==> config.mk <==
export PLATFORM = ihp-sg13g2
export DESIGN_NAME = sram_port_arbiter
export DESIGN_NICKNAME = d
export VERILOG_FILES = /design/src/rtl/sram_port_arbiter.sv
export SDC_FILE = /design/constraint.sdc
export NUM_CORES = 1
export LEC_CHECK = 0
export ABC_AREA = 0
export ABC_CLOCK_PERIOD_IN_PS = 1900
export BUFFER_PORTS_ARGS = -buffer_cell sg13g2_buf_2
export CAP_MARGIN = 15
export CELL_PAD_IN_SITES_DETAIL_PLACEMENT = 0
export CELL_PAD_IN_SITES_GLOBAL_PLACEMENT = 2
export CORE_MARGIN = 20
export CORE_UTILIZATION = 31
export CTS_BUF_LIST = sg13g2_buf_4 sg13g2_buf_8
export CTS_CLUSTER_SIZE = 6
export DETAILED_ROUTE_END_ITERATION = 10
export HOLD_SLACK_MARGIN = 0.02
export PLACE_DENSITY_LB_ADDON = 0.1
export SYNTH_ARGS = -nofsm -noshare
export SYNTH_HDL_FRONTEND = slang
export SYNTH_SLANG_ARGS = --single-unit
export TNS_END_PERCENT = 30
==> constraint.sdc <==
create_clock -name clk -period 1.9 [get_ports clk]
set_input_delay 0.38 -clock clk [delete_from_list [all_inputs] [get_ports clk]]
set_output_delay 0.38 -clock clk [all_outputs]
set_load 0.02 [all_outputs]
==> src/rtl/sram_port_arbiter.sv <==
// Round-robin arbiter and registered command sequencer for the shared 8-bit on-chip SRAM s1 port.
// Defining SRAM_CLEAR_EN adds a frame-clear sequencer that fills DEPTH words with CLEAR_VALUE.
module sram_port_arbiter #(
  parameter int                NUM_REQ      = 4,
  parameter int                ADDR_W       = 17,
  parameter int                DATA_W       = 8,
  parameter int                READ_LATENCY = 2,
  parameter int                DEPTH        = 76800,
  parameter logic [DATA_W-1:0] CLEAR_VALUE  = '0
) (
  input  logic                        clk,
  input  logic                        reset,
  input  logic [NUM_REQ-1:0]          req_valid,
  input  logic [NUM_REQ-1:0]          req_write,
  input  logic [NUM_REQ*ADDR_W-1:0]   req_addr,
  input  logic [NUM_REQ*DATA_W-1:0]   req_wdata,
  output logic [NUM_REQ-1:0]          req_ready,
  output logic [NUM_REQ-1:0]          rsp_valid,
  output logic [DATA_W-1:0]           rsp_data,
  output logic [ADDR_W-1:0]           sram_address,
  output logic                        sram_clken,
  output logic                        sram_chipselect,
  output logic                        sram_write,
  output logic [DATA_W-1:0]           sram_writedata,
  input  logic [DATA_W-1:0]           sram_readdata,
  input  logic                        clear_start,
  output logic                        clear_busy,
  output logic                        clear_done
);
  localparam int IDX_W = $clog2(NUM_REQ);

  logic [IDX_W-1:0]   last_grant;
  logic [IDX_W-1:0]   grant_idx;
  logic [IDX_W-1:0]   cand_idx;
  logic               grant_found;
  logic [NUM_REQ-1:0] req_eligible;
  logic               clear_issue;
  logic [ADDR_W-1:0]  clear_addr;
  logic               cmd_read;
  logic [IDX_W-1:0]   cmd_idx;
  logic [READ_LATENCY-1:0] tag_vld;
  logic [IDX_W-1:0]   tag_idx [READ_LATENCY];

`ifdef SRAM_CLEAR_EN
  typedef enum logic {IDLE, CLEAR} clr_state_t;
  clr_state_t state, state_nxt;
  logic       clear_last;

  assign clear_last = (clear_addr == ADDR_W'(DEPTH - 1));
  assign clear_busy = clear_issue;

  // NOTE: every combinational output gets a default before any branch, so no latch is inferred.
  always_comb begin
    state_nxt   = state;
    clear_issue = 1'b0;
    case (state)
      IDLE:  if (clear_start) state_nxt = CLEAR;
      CLEAR: begin
        clear_issue = 1'b1;
        if (clear_last) state_nxt = IDLE;
      end
    endcase
  end

  always_ff @(posedge clk or posedge reset) begin
    if (reset) begin
      state      <= IDLE;
      clear_addr <= '0;
      clear_done <= 1'b0;
    end else begin
      state      <= state_nxt;
      clear_done <= clear_issue && clear_last;
      if (clear_issue) clear_addr <= clear_last ? '0 : clear_addr + 1'b1;
    end
  end
`else
  logic unused_clear_cfg;
  assign clear_issue      = 1'b0;
  assign clear_addr       = '0;
  assign clear_busy       = 1'b0;
  assign clear_done       = 1'b0;
  assign unused_clear_cfg = ^{clear_start, DEPTH};
`endif

  // The clear sequencer owns the port while busy, so nobody is granted.
  assign req_eligible = req_valid & {NUM_REQ{~clear_busy}};

  always_comb begin
    grant_idx   = '0;
    grant_found = 1'b0;
    cand_idx    = '0;
    for (int k = 1; k <= NUM_REQ; k++) begin
      cand_idx = IDX_W'((int'(last_grant) + k) % NUM_REQ);
      if (!grant_found && req_eligible[cand_idx]) begin
        grant_found = 1'b1;
        grant_idx   = cand_idx;
      end
    end
  end

  always_comb begin
    req_ready = '0;
    if (grant_found) req_ready[grant_idx] = 1'b1;
  end

  // NOTE: sequential state uses non-blocking assignments so every flop samples pre-edge values.
  always_ff @(posedge clk or posedge reset) begin
    if (reset) begin
      sram_clken      <= 1'b0;
      sram_chipselect <= 1'b0;
      sram_write      <= 1'b0;
      sram_address    <= '0;
      sram_writedata  <= '0;
      cmd_read        <= 1'b0;
      cmd_idx         <= '0;
      last_grant      <= IDX_W'(NUM_REQ - 1);
    end else begin
      sram_clken <= 1'b1;
      cmd_read   <= 1'b0;
      if (clear_issue) begin
        sram_chipselect <= 1'b1;
        sram_write      <= 1'b1;
        sram_address    <= clear_addr;
        sram_writedata  <= CLEAR_VALUE;
      end else if (grant_found) begin
        sram_chipselect <= 1'b1;
        sram_write      <= req_write[grant_idx];
        sram_address    <= req_addr[int'(grant_idx)*ADDR_W +: ADDR_W];
        sram_writedata  <= req_wdata[int'(grant_idx)*DATA_W +: DATA_W];
        cmd_read        <= ~req_write[grant_idx];
        cmd_idx         <= grant_idx;
        last_grant      <= grant_idx;
      end else begin
        sram_chipselect <= 1'b0;
        sram_write      <= 1'b0;
      end
    end
  end

  // NOTE: the tag pipeline is reset (unlike a data RAM) so reads in flight at reset never respond.
  always_ff @(posedge clk or posedge reset) begin
    if (reset) begin
      tag_vld   <= '0;
      for (int i = 0; i < READ_LATENCY; i++) tag_idx[i] <= '0;
      rsp_valid <= '0;
      rsp_data  <= '0;
    end else begin
      tag_vld[0] <= cmd_read;
      tag_idx[0] <= cmd_idx;
      for (int i = 1; i < READ_LATENCY; i++) begin
        tag_vld[i] <= tag_vld[i-1];
        tag_idx[i] <= tag_idx[i-1];
      end
      rsp_valid <= '0;
      if (tag_vld[READ_LATENCY-1]) begin
        rsp_valid[tag_idx[READ_LATENCY-1]] <= 1'b1;
        rsp_data                           <= sram_readdata;
      end
    end
  end
endmodule

# Yosys cells after proc, flatten, opt, wreduce, memory -nomap -nowiden

Cells that the tools add are included.

Output and inout bits: 46
Register bits after elaboration: 51
Bits of input ports: 119

Shift operators: 2
Bitwise gates (word level): 1
Muxes and demuxes: 27
Multiply operators: 1
$add $sub $neg: 4
Reduce and logical (&&, ||, !) cells: 8
Order comparisons: 8

Operators by type and width:

| kind                                                 | count |
|---|---|
| variable part select 68 x 8 -> 17 bit                | 1 |
| variable part select 32 x 6 -> 8 bit                 | 1 |
| < comparator 2 x 3 -> 1 bit (second input constant)  | 6 |
| 2-to-1 mux 1 bit                                     | 14 |
| binary-select mux 1 bit (select 2 bit)               | 5 |
| 2-to-1 mux 2 bit                                     | 4 |
| 2-to-1 mux 4 bit                                     | 2 |
| multiplier 2 x 5 -> 7 bit (second input constant)    | 1 |
| logical AND 1 bit                                    | 5 |
| adder 2 x 1 -> 2 bit (second input constant)         | 2 |
| adder 2 bit (second input constant)                  | 2 |
| demux 1 bit (select 2 bit)                           | 2 |
| >= comparator 2 x 1 -> 1 bit (second input constant) | 2 |
| logical NOT 1 bit                                    | 3 |
| inverter 1 bit                                       | 1 |

# Depth between registers and ports, before layout

Gate-level depths: netlist (run 1).

Depth in word-level cells: 18
Depth in mapped cells: 10
Mapped depth without buffers: 6

# Worst setup path before layout (run 1)

No wires, ideal clock.

Path type: input-to-reg
Start point: input req_valid[1]
End point: register sram_address[13]
Stages on the path: 10
Buffers on the path: 5
Data required time: 1.781 ns
Slack: 0.355 ns
Data arrival time: 1.426 ns
Setup time: 0.119 ns
Cell sequence: buf_8 -> nor2b_2 -> buf_8 -> a21o_1 -> buf_4 -> a221oi_1 -> buf_4 -> buf_16 -> mux2_1 -> a21o_1

Longest elaborated chain between the ends: 14
Elaborated cells on any way between the ends: 24
Those cells by class: mul: 1; shift: 1; mux: 16; reduce/logical: 6

RTL lines:

| what                                   | line | text |
|---|---|---|
| start, declared                        | 13   | `input logic [NUM_REQ-1:0] req_valid,` |
| binary-select mux 1 bit (select 2 bit) | 94   | `if (!grant_found && req_eligible[cand_idx]) begin` |
| 2-to-1 mux 1 bit (implied by the code) | 94   |  |
| 2-to-1 mux 1 bit                       | 94   |  |
| logical NOT 1 bit                      | 94   |  |
| logical AND 1 bit                      | 94   |  |
| 2-to-1 mux 1 bit                       | 94   |  |
| logical NOT 1 bit                      | 94   |  |
| logical AND 1 bit                      | 94   |  |
| 2-to-1 mux 1 bit                       | 94   |  |
| logical NOT 1 bit                      | 94   |  |
| logical AND 1 bit                      | 94   |  |
| 2-to-1 mux 2 bit                       | 94   |  |
| multiplier 2 x 5 -> 7 bit              | 128  | `sram_address <= req_addr[int'(grant_idx)*ADDR_W +: ADDR_W];` |
| variable part select 68 x 8 -> 17 bit  | 128  |  |
| end signal, assigned                   | 123  | `sram_address <= clear_addr;` |
| end signal, assigned                   | 128  |  |
| end, declared                          | 20   | `output logic [ADDR_W-1:0] sram_address,` |

Several ways; a longest one is shown, not always the timed one. The select of a mux whose other input is x is not followed.
A chain may end at the register's enable or synchronous reset.

# Worst setup path after layout (run 1)

Start point: register last_grant[1]
End point: output req_ready[0]

Longest elaborated chain between the ends: 18
Elaborated cells on any way between the ends: 32
Those cells by class: add/sub: 4; order compare: 2; mux: 19; reduce/logical: 7

RTL lines:

| what                                                                                                     | line | text |
|---|---|---|
| start, declared                                                                                          | 32   | `logic [IDX_W-1:0] last_grant;` |
| start signal, assigned                                                                                   | 116  | `last_grant <= IDX_W'(NUM_REQ - 1);` |
| start signal, assigned                                                                                   | 132  | `last_grant <= grant_idx;` |
| adder 2 x 1 -> 2 bit                                                                                     | 93   | `cand_idx = IDX_W'((int'(last_grant) + k) % NUM_REQ);` |
| binary-select mux 1 bit (select 2 bit)                                                                   | 94   |  |
| 2-to-1 mux 1 bit (implied by the code)                                                                   | 94   |  |
| 2-to-1 mux 1 bit                                                                                         | 94   |  |
| logical NOT 1 bit                                                                                        | 94   |  |
| logical AND 1 bit                                                                                        | 94   |  |
| 2-to-1 mux 1 bit                                                                                         | 94   |  |
| logical NOT 1 bit                                                                                        | 94   |  |
| [... 2 more ...]                                                                                         | -    |  |
| logical NOT 1 bit                                                                                        | 94   |  |
| logical AND 1 bit                                                                                        | 94   |  |
| 2-to-1 mux 2 bit                                                                                         | 94   |  |
| < comparator 2 x 3 -> 1 bit (implied by the code) / >= comparator 2 x 1 -> 1 bit (equally long branches) | 103  | `if (grant_found) req_ready[grant_idx] = 1'b1;` |
| logical AND 1 bit (implied by the code)                                                                  | 103  |  |
| 2-to-1 mux 1 bit (implied by the code)                                                                   | 103  |  |
| demux 1 bit (select 2 bit)                                                                               | 103  |  |
| 2-to-1 mux 4 bit (*)                                                                                     | 103  |  |
| end, declared                                                                                            | 17   | `output logic [NUM_REQ-1:0] req_ready,` |

Every way passes the cells marked *; elsewhere a longest branch is shown, timed or not. The select of a mux whose other input is x is not followed.

==> qor.txt, run 1 <==
Port Buf Inserts: 161
final worst path period need: 1.65 ns
Post-DRT Antenna Nets: 0
CP Cell Sequence: inv_1, a221oi_1, nor2_1, buf_2
total leakage power: 779 nW
sw power: 1.05 mW
Cells on Worst Hold Path: 0
grt Metal4 use: 0%
outcome: finished clean
Remaining DRCs: 0
critical path endpoint category: primary output
hpwl dp: 15,600 µm
Hold Path Sink: tag_idx[1]$_DFF_PP0_
I/O Pins: 165
WHS: 0.194 ns
n_diodes: 0
busiest grt layer: Metal2
type of the worst setup path: reg2out
Synthesis Warnings: 1
global-route usage over all layers: 7.15%
max cap viols: 0
Metal4 Wirelength: 212 µm
Reg-to-Reg End: sram_writedata[3]$_DFFE_PP0P_
max-fanout violation count: 0
most frequent cells in the layout: buf_2 (170), a221oi_1 (54), buf_1 (53)
Post-Syn Area per Cell: 15.4 µm²
min-delay src: tag_idx[3]$_DFF_PP0_
Arrival @ worst endpoint: 1.27 ns
share of cells above drive strength 1: 30.3%
switching portion of total power: 27.5%
R2R setup slack: 0.38 ns
post-cts resize count: 0
Sink Count: 51
Crit path buffers/inverters: 2
Synth Flop Type: dfrbpq_1
Die X-Extent: 184 µm
grt Metal2 use: 17.6%
P_int: 2.77 mW
Slew Viols, Final: 0
vias in the first global route: 3,790
1st-pass router iterations: 4
CP Launch Type: flip-flop
RR Startpoint: last_grant[0]$_DFFE_PP1P_
H-tree levels: 3
Crit-path slowest cell: a221oi_1
Die Y: 184 µm
Metal3 Resource Use GR: 11.7%
area of the mapped netlist: 6390 µm²
Gate Count Post-Synth: 415
Via density: 5.86
slowest stage delay, CP: 0.45 ns
Power Density: 472 nW/µm²
Starting Density: 31.9%
drt initial violations: 179
Metal2 Wirelength: 9780 µm
Die ar.: 33,700 µm²
clk_skew: 0.00307 ns
WL Metal3: 8460 µm
wire length of the first global-routing pass: 27,000 µm
Final period util: 87.1%
initial antenna violation count: 0
TritonCTS clock tree: done
FP Rows: 37
Sequential Power Share: 50.7%
number of setup violations in the final report: 0
Area Growth Syn to Fin: 26.6%
Overflow after GRT: 0
Worst slew margin: 80.9%
Placer Congestion: 0.582
Synth Register Bits: 51
Total Neg Setup Slack: 0 ns
clock share of power: 16.3%
Synth cell types: 28
maximum achievable frequency: 0.604 GHz
WL final: 18,500 µm
worst endpoint required time: 1.52 ns
hold_buf cts: 0
Layout Nets: 719
CTS clk-pin slew, worst paths: 0.03 ns
largest net degree at the start of global routing: 9
Worst Max-Slew Pin Slew: 0.479 ns
wire length per cell: 30.6 µm
Core Area: 20,000 µm²
clk buf depth: 2
number of setup buffers added after CTS: 0
Num CTS Buffers: 9
CTS root buf: buf_8
worst reg2reg path depth: 8
hold crit path type: reg2reg
Top delay family on crit path: compound AO/OA/AOI/OAI gates
final hold violation count: 0
VDD IR max: 6760 µV
Skew-Pair Late Insertion Delay: 0.17 ns
sequential area share after synthesis: 39.1%
Worst Path Max Fanout: 8
Core Util, Final: 40.4%
well tap count: 0
Via Count: 3,531
unrepaired setup endpoints after global routing: false
Comb power frac: 33.0%
leading cell type in the layout, fill and taps excluded: buf_2
-- worst register-to-register path, delay by kind of cell (launching register included) --
family	cells	stage delay (ns)
DFF	1	0.23
AOI/OAI and AO/OA	4	0.56
buffers and inverters	3	0.50
and+or+nand+nor	1	0.11
-- cell usage after synthesis, types with 4 or more instances --
cell type  count  area [µm²]
inv_1         38         207
a221oi_1      54         784
and2_1        23         209
a22oi_1       18         195
buf_4          4        58.1
nand4_1        5        54.4
nor2b_1       20         181
and3_1        16         203
nand2b_1      21         191
nand2_1        4        29.0
a21oi_1       14         127
nor2_1         9        65.3
nand3_1       10        90.7
o21ai_1       22         200
a21o_1        28         356
dfrbpq_1      51        2500
buf_2         18         163
or2_1          4        36.3
buf_1         27         196
mux2_1        20         363
-- worst max path at each step --
stage	startpoint	endpoint	slack, ns	depth (start not counted)
after floorplan	req_valid[1]	sram_address[13]$_DFFE_PP0P_	0.35	10
after global placement	req_valid[3]	sram_writedata[3]$_DFFE_PP0P_	0.23	10
after detailed placement	req_valid[3]	sram_writedata[3]$_DFFE_PP0P_	0.19	8
after CTS	last_grant[1]$_DFFE_PP1P_	req_ready[0]	0.20	4
after global routing	last_grant[1]$_DFFE_PP1P_	req_ready[0]	0.07	4
final	last_grant[1]$_DFFE_PP1P_	req_ready[0]	0.25	4
-- per-stage QoR --
step / setup WS, ns / power (mW) / cells / instance area [µm²]
after floorplan: 0.355 / 2.75 / 416 / 6400
after global placement: 0.232 / 3.21 / 589 / 7850
after detailed placement: 0.190 / 3.23 / 589 / 7850
after CTS: 0.196 / 3.86 / 603 / 8090
after global routing: 0.0694 / 4.02 / 603 / 8090
final: 0.245 / 3.82 / 603 / 8090
-- sequential cells by signal, summed over array words and instances, names as in the netlist --
signal	count
cmd_idx	2
cmd_read	1
last_grant	2
rsp_data	8
rsp_valid	4
sram_address	17
sram_chipselect	1
sram_clken	1
sram_write	1
sram_writedata	8
tag_idx	4
tag_vld	2
-- final cells by class --
class,instances,area (µm²)
tie cells,3,21.8
flip-flops and latches,51,2500
clock inverters,5,27.2
multi-input cells,272,3160
fillers,1330,11900
inverters,38,207
clock buffers,9,212
repair buffers,225,1970
-- kinds of logic (layout without fill, tap and decap cells) --
family / after synthesis / in the layout / share of synthesized area (%)
buffers and inverters: 90 / 277 / 11.2
AO/OA/AOI/OAI: 136 / 136 / 26.0
other: 2 / 3 / 0.227
AND/OR/NAND/NOR: 115 / 115 / 17.2
flip-flops: 51 / 51 / 39.1
multiplexers: 21 / 21 / 6.28
-- power groups by stage --
stage	Combinational [mW]	Clock (mW)	Sequential, mW
global placement	1.27	0	1.94
global route	1.38	0.682	1.96
floorplan	0.693	0	2.06
CTS	1.28	0.642	1.94
finish	1.26	0.624	1.94
detailed placement	1.28	0	1.95
-- per-layer routing --
layer / vias to the layer above / share of wire (%)
Metal3: 44 / 46
Metal1: 1909 / -
Metal4: 0 / 1.1
Metal2: 1578 / 53
Metal5: - / 0
(Power assumes the default switching activity.)
==> inputs of run 2 (changes only) <==
==> config.mk (replaced) <==
export PLATFORM = ihp-sg13g2
export DESIGN_NAME = sram_port_arbiter
export DESIGN_NICKNAME = d
export VERILOG_FILES = /design/src/rtl/sram_port_arbiter.sv
export SDC_FILE = /design/constraint.sdc
export NUM_CORES = 1
export LEC_CHECK = 0
export ABC_AREA = 1
export BUFFER_PORTS_ARGS = -buffer_cell sg13g2_buf_2
export CAP_MARGIN = 15
export CORE_MARGIN = 20
export CORE_UTILIZATION = 45
export CTS_BUF_LIST = sg13g2_buf_4 sg13g2_buf_8
export CTS_CLUSTER_SIZE = 6
export DETAILED_ROUTE_END_ITERATION = 10
export HOLD_SLACK_MARGIN = 0.02
export PLACE_DENSITY = 0.78
export SYNTH_ARGS = -nofsm -noshare
export SYNTH_HDL_FRONTEND = slang
export SYNTH_SLANG_ARGS = --single-unit
export TNS_END_PERCENT = 30
==> qor.txt, run 2 <==
Layout Nets: 705
vias in the first global route: 3,180
CTS root buf: buf_4
Final Non-Filler Cells: 589
Yosys top cell area share: 45.9%
final worst path period need: 1.77 ns
Via Count: 3,090
largest area contributor in the netlist: dfrbpq_1
clk buf depth: 2
wire length per cell: 24.9 µm
Hold Path Sink: tag_idx[1]$_DFF_PP0_
maximum achievable frequency: 0.565 GHz
FP Rows: 28
leading registers by flop count: sram_address: 17 flops, rsp_data: 8 flops, sram_writedata: 8 flops
1st-pass router iterations: 4
drt initial violations: 128
Cells on Worst Hold Path: 0
Reg-to-Reg End: sram_address[13]$_DFFE_PP0P_
outcome: finished clean
Total Neg Setup Slack: 0 ns
Via density: 5.25
R2R setup slack: 0.19 ns
Skew-Pair Late Insertion Delay: 0.23 ns
area of the multi-input gates: 2580 µm²
I/O Pins: 165
Starting Density: 47.0%
type of the worst setup path: reg2out
area of the mapped netlist: 5440 µm²
wire length of the first global-routing pass: 21,400 µm
hpwl dp: 12,600 µm
n_diodes: 0
Worst slew margin: 85.6%
largest net degree at the start of global routing: 9
CTS clk-pin slew, worst paths: 0.05 ns
number of setup violations in the final report: 0
max-fanout violation count: 0
H-tree levels: 3
register area: 2500 µm²
well tap count: 0
Post-Syn Area per Cell: 14.2 µm²
WL final: 14,700 µm
ranking of synthesized cells by area: dfrbpq_1 (46%), nand3_1 (13%), nor2b_1 (8.2%), nand2_1 (6.5%), nor2_1 (6.4%)
Final period util: 93.2%
Synthesis Warnings: 1
initial antenna violation count: 0
global-route usage over all layers: 8.69%
max cap viols: 0
Post-synth top cells: nand3_1 (78), dfrbpq_1 (51), nand2_1 (49), nor2b_1 (49), nor2_1 (48)
Die X-Extent: 150 µm
Synth Register Bits: 51
Placer Congestion: 0.607
sequential area share after synthesis: 45.9%
Slew Viols, Final: 0
leading cell type in the layout, fill and taps excluded: buf_2
hold crit path type: reg2reg
Remaining DRCs: 0
most frequent cells in the layout: buf_2 (167), nand3_1 (78), dfrbpq_1 (50)
worst reg2reg path depth: 17
fillers: 660
Synth Flop Type: dfrbpq_1
RR Startpoint: last_grant[0]$_DFFE_PP1P_
Cells after DPL: 568
final hold violation count: 0
most flop-heavy register: sram_address
clk_skew: 0.00245 ns
Port Buf Inserts: 161
Num CTS Buffers: 9
Die Y: 150 µm
Sink Count: 51
Worst Max-Slew Pin Slew: 0.361 ns
share of cells above drive strength 1: 34.3%
min-delay src: tag_idx[3]$_DFF_PP0_
Arrival @ worst endpoint: 1.39 ns
Gate Count Post-Synth: 382
unrepaired setup endpoints after global routing: true
Area Growth Syn to Fin: 33.9%
critical path endpoint category: primary output
Worst Path Max Fanout: 7
Core Area: 11,600 µm²
Overflow after GRT: 0
CP Launch Type: flip-flop
Post-DRT Antenna Nets: 0
Synth cell types: 25
TritonCTS clock tree: done
number of flip-flops in the largest register: 17
Die ar.: 22,500 µm²
worst endpoint required time: 1.52 ns
top-count cell post-synth: nand3_1
-- run 2: worst max-delay path, stage by stage (launching register included) --
cell and delay (ns):
dfrbpq_2 0.22, buf_1 0.09, nand2_1 0.05, nand2_2 0.08, nor2_2 0.10, nand4_1 0.16, nand3_1 0.13, buf_4 0.15
nand2_2 0.06, inv_1 0.03, buf_2 0.10
-- run 2: cells by family after synthesis --
group | synth area share [%]
xor+xnor | 0.534
compound gates | 3.47
simple gates | 40.3
flops | 45.9
mux | 2.67
other cells | 0.267
buf+inv | 6.80
-- run 2: how the worst max path moves through the flow --
stage	startpoint	endpoint	slack [ns]	cells past startpoint
floorplan	req_valid[1]	req_ready[0]	0.36	9
global placement	req_valid[1]	sram_address[0]$_DFFE_PP0P_	0.16	16
detailed placement	req_valid[1]	sram_writedata[4]$_DFFE_PP0P_	0.11	13
CTS	last_grant[0]$_DFFE_PP1P_	req_ready[0]	0.02	12
global route	last_grant[0]$_DFFE_PP1P_	req_ready[2]	-0.02	10
finish	last_grant[0]$_DFFE_PP1P_	req_ready[2]	0.13	10
-- run 2: per-layer routing --
| layer | routed length (µm) | global-route usage (%) | vias up |
|---|---|---|---|
| Metal5 | 0 | 0 | - |
| Metal3 | 7110 | 14.8 | 56 |
| Metal4 | 304 | 0.125 | 0 |
| Metal1 | - | - | 1686 |
| Metal2 | 7250 | 20.4 | 1348 |
-- run 2: final cells by class --
class                   instances  share of cell area, %
clock inverters                 5                  0.374
flip-flops and latches         51                   34.3
clock buffers                   9                   1.79
inverters                      17                   1.35
repair buffers                216                   26.5
tie cells                       3                  0.299
multi-input cells             288                   35.4
-- run 2: repair_timing --
action | in CTS | in global routing
endpoints found under the setup margin | 2 | 2
resized for setup | 1 | 10
hold endpoints to repair | 0 | 0
setup buffers | 3 | 4
pin swaps | 0 | 3
hold buffers | 0 | 0
-- run 2: stage by stage --
step | hold slack, ns | utilization, % | instance area, µm² | worst slack, ns
floorplan | 0.184 | - | 5450 | 0.357
global placement | 0.184 | 60.6 | 7010 | 0.155
detailed placement | 0.186 | 60.6 | 7010 | 0.106
CTS | 0.202 | 62.1 | 7200 | 0.0164
global route | 0.204 | 62.9 | 7280 | -0.0167
finish | 0.199 | 62.9 | 7280 | 0.129
Power of run 2 is left out: the tool's default activity adds up to more than one toggle a clock period on the data nets, which glitch-free logic cannot reach.
==> inputs of run 3 (changes only) <==
==> constraint.sdc (replaced) <==
create_clock -name clk -period 2.28 [get_ports clk]
set_input_delay 0.456 -clock clk [delete_from_list [all_inputs] [get_ports clk]]
set_output_delay 0.456 -clock clk [all_outputs]
set_load 0.02 [all_outputs]
==> qor.txt, run 3 (synthesis gave the netlist of run 2 again) <==
Area Growth Syn to Fin: 31.1%
well tap count: 0
I/O Pins: 165
Layout Nets: 696
largest net degree at the start of global routing: 9
Post-DRT Antenna Nets: 0
unrepaired setup endpoints after global routing: false
Die Y: 150 µm
maximum achievable frequency: 0.479 GHz
outcome: finished clean
dpl cell area: 6930 µm²
global-route usage over all layers: 8.64%
Worst slew margin: 87.4%
Place WS: 0.319 ns
n_diodes: 0
Num CTS Buffers: 9
RR Startpoint: last_grant[0]$_DFFE_PP1P_
max cap viols: 0
Starting Density: 47.0%
share of cells above drive strength 1: 32.2%
number of flip-flops in the largest register: 17
max-fanout violation count: 0
Final WS setup: 0.194 ns
fillers: 659
Skew-Pair Late Insertion Delay: 0.23 ns
worst endpoint required time: 1.82 ns
leading registers by flop count: sram_address: 17 flops, rsp_data: 8 flops, sram_writedata: 8 flops
design area: 7130 µm²
Total Neg Setup Slack: 0 ns
type of the worst setup path: reg2out
most flop-heavy register: sram_address
register area: 2500 µm²
area of the multi-input gates: 2560 µm²
final worst path period need: 2.09 ns
Port Buf Inserts: 161
WL final: 14,500 µm
wire length per cell: 25.0 µm
min-delay src: tag_idx[2]$_DFF_PP0_
TritonCTS clock tree: done
CP Launch Type: flip-flop
1st-pass router iterations: 4
Sink Count: 51
Remaining DRCs: 0
initial antenna violation count: 0
leading cell type in the layout, fill and taps excluded: buf_2
hold crit path type: reg2reg
Via density: 5.24
number of setup violations in the final report: 0
Via Count: 3,042
H-tree levels: 3
vias in the first global route: 3,195
most frequent cells in the layout: buf_2 (163), nand3_1 (78), dfrbpq_1 (51)
FP Rows: 28
Critical Path Start: last_grant[0]$_DFFE_PP1P_
Slew Viols, Final: 0
Core Util, Final: 61.6%
critical path endpoint category: primary output
Worst Path Max Fanout: 7
Die ar.: 22,500 µm²
Die X-Extent: 150 µm
hpwl dp: 12,400 µm
Core Area: 11,600 µm²
wire length of the first global-routing pass: 21,500 µm
Placer Congestion: 0.610
clk_skew: 0.00365 ns
final hold violation count: 0
CTS root buf: buf_4
Worst Max-Slew Pin Slew: 0.315 ns
Final period util: 91.5%
clk buf depth: 2
CTS clk-pin slew, worst paths: 0.05 ns
drt initial violations: 109
Arrival @ worst endpoint: 1.63 ns
Overflow after GRT: 0
==> run 3: changes by cell type in the layout (fill, tap and decap cells not counted), sizes merged <==
| cell | previous run | this run |
|---|---|---|
| buf | 225 | 216 |
==> run 3: final timing paths <==
path	cells after the start	slack, ns	endpoint
max	11	0.19	req_ready[2]
min	0	0.20	tag_idx[0]$_DFF_PP0_
max reg2reg	17	0.35	sram_write$_DFF_PP0_
min reg2reg	0	0.20	tag_idx[0]$_DFF_PP0_
max in group asynchronous	4	1.17	sram_address[9]$_DFFE_PP0P_
min in group asynchronous	2	0.56	tag_idx[3]$_DFF_PP0_
==> run 3: layout make-up <==
type / count / share of cell area [%]
multi-input combinational: 288 / 35.9
sequential: 51 / 35.0
timing repair buffer: 207 / 25.2
clock buffer: 9 / 1.83
inverter: 17 / 1.37
clock inverter: 5 / 0.382
tie: 3 / 0.305
==> run 3: per-layer routing <==
layer   vias up  GRT usage, %  routed length [µm]
Metal1     1669             -                   -
Metal2     1317          20.6                7210
Metal5        -             0                   0
Metal4        0             0                 283
Metal3       56          14.6                6980
==> run 3: metrics by stage <==
stage	hold slack, ns	cells
after floorplan	0.184	383
after global placement	0.185	561
after detailed placement	0.187	561
after CTS	0.199	575
after global routing	0.207	580
final	0.200	580
==> run 3: what timing repair did <==
item,4_1_cts,5_1_grt
resized for setup,0,1
hold buffers,0,0
setup buffers,0,5
setup endpoints to repair,0,4
==> run 3: critical path, stage by stage (launching register included) <==
cell and delay [ns]:
dfrbpq_1 0.27, buf_2 0.15, inv_4 0.04, nand2_1 0.04, nand2_2 0.07, nor2_2 0.11, nand4_1 0.15, nand3_1 0.15
buf_1 0.19, nand2_2 0.09, inv_1 0.04, buf_2 0.10
Power of run 3 is left out for the same reason.
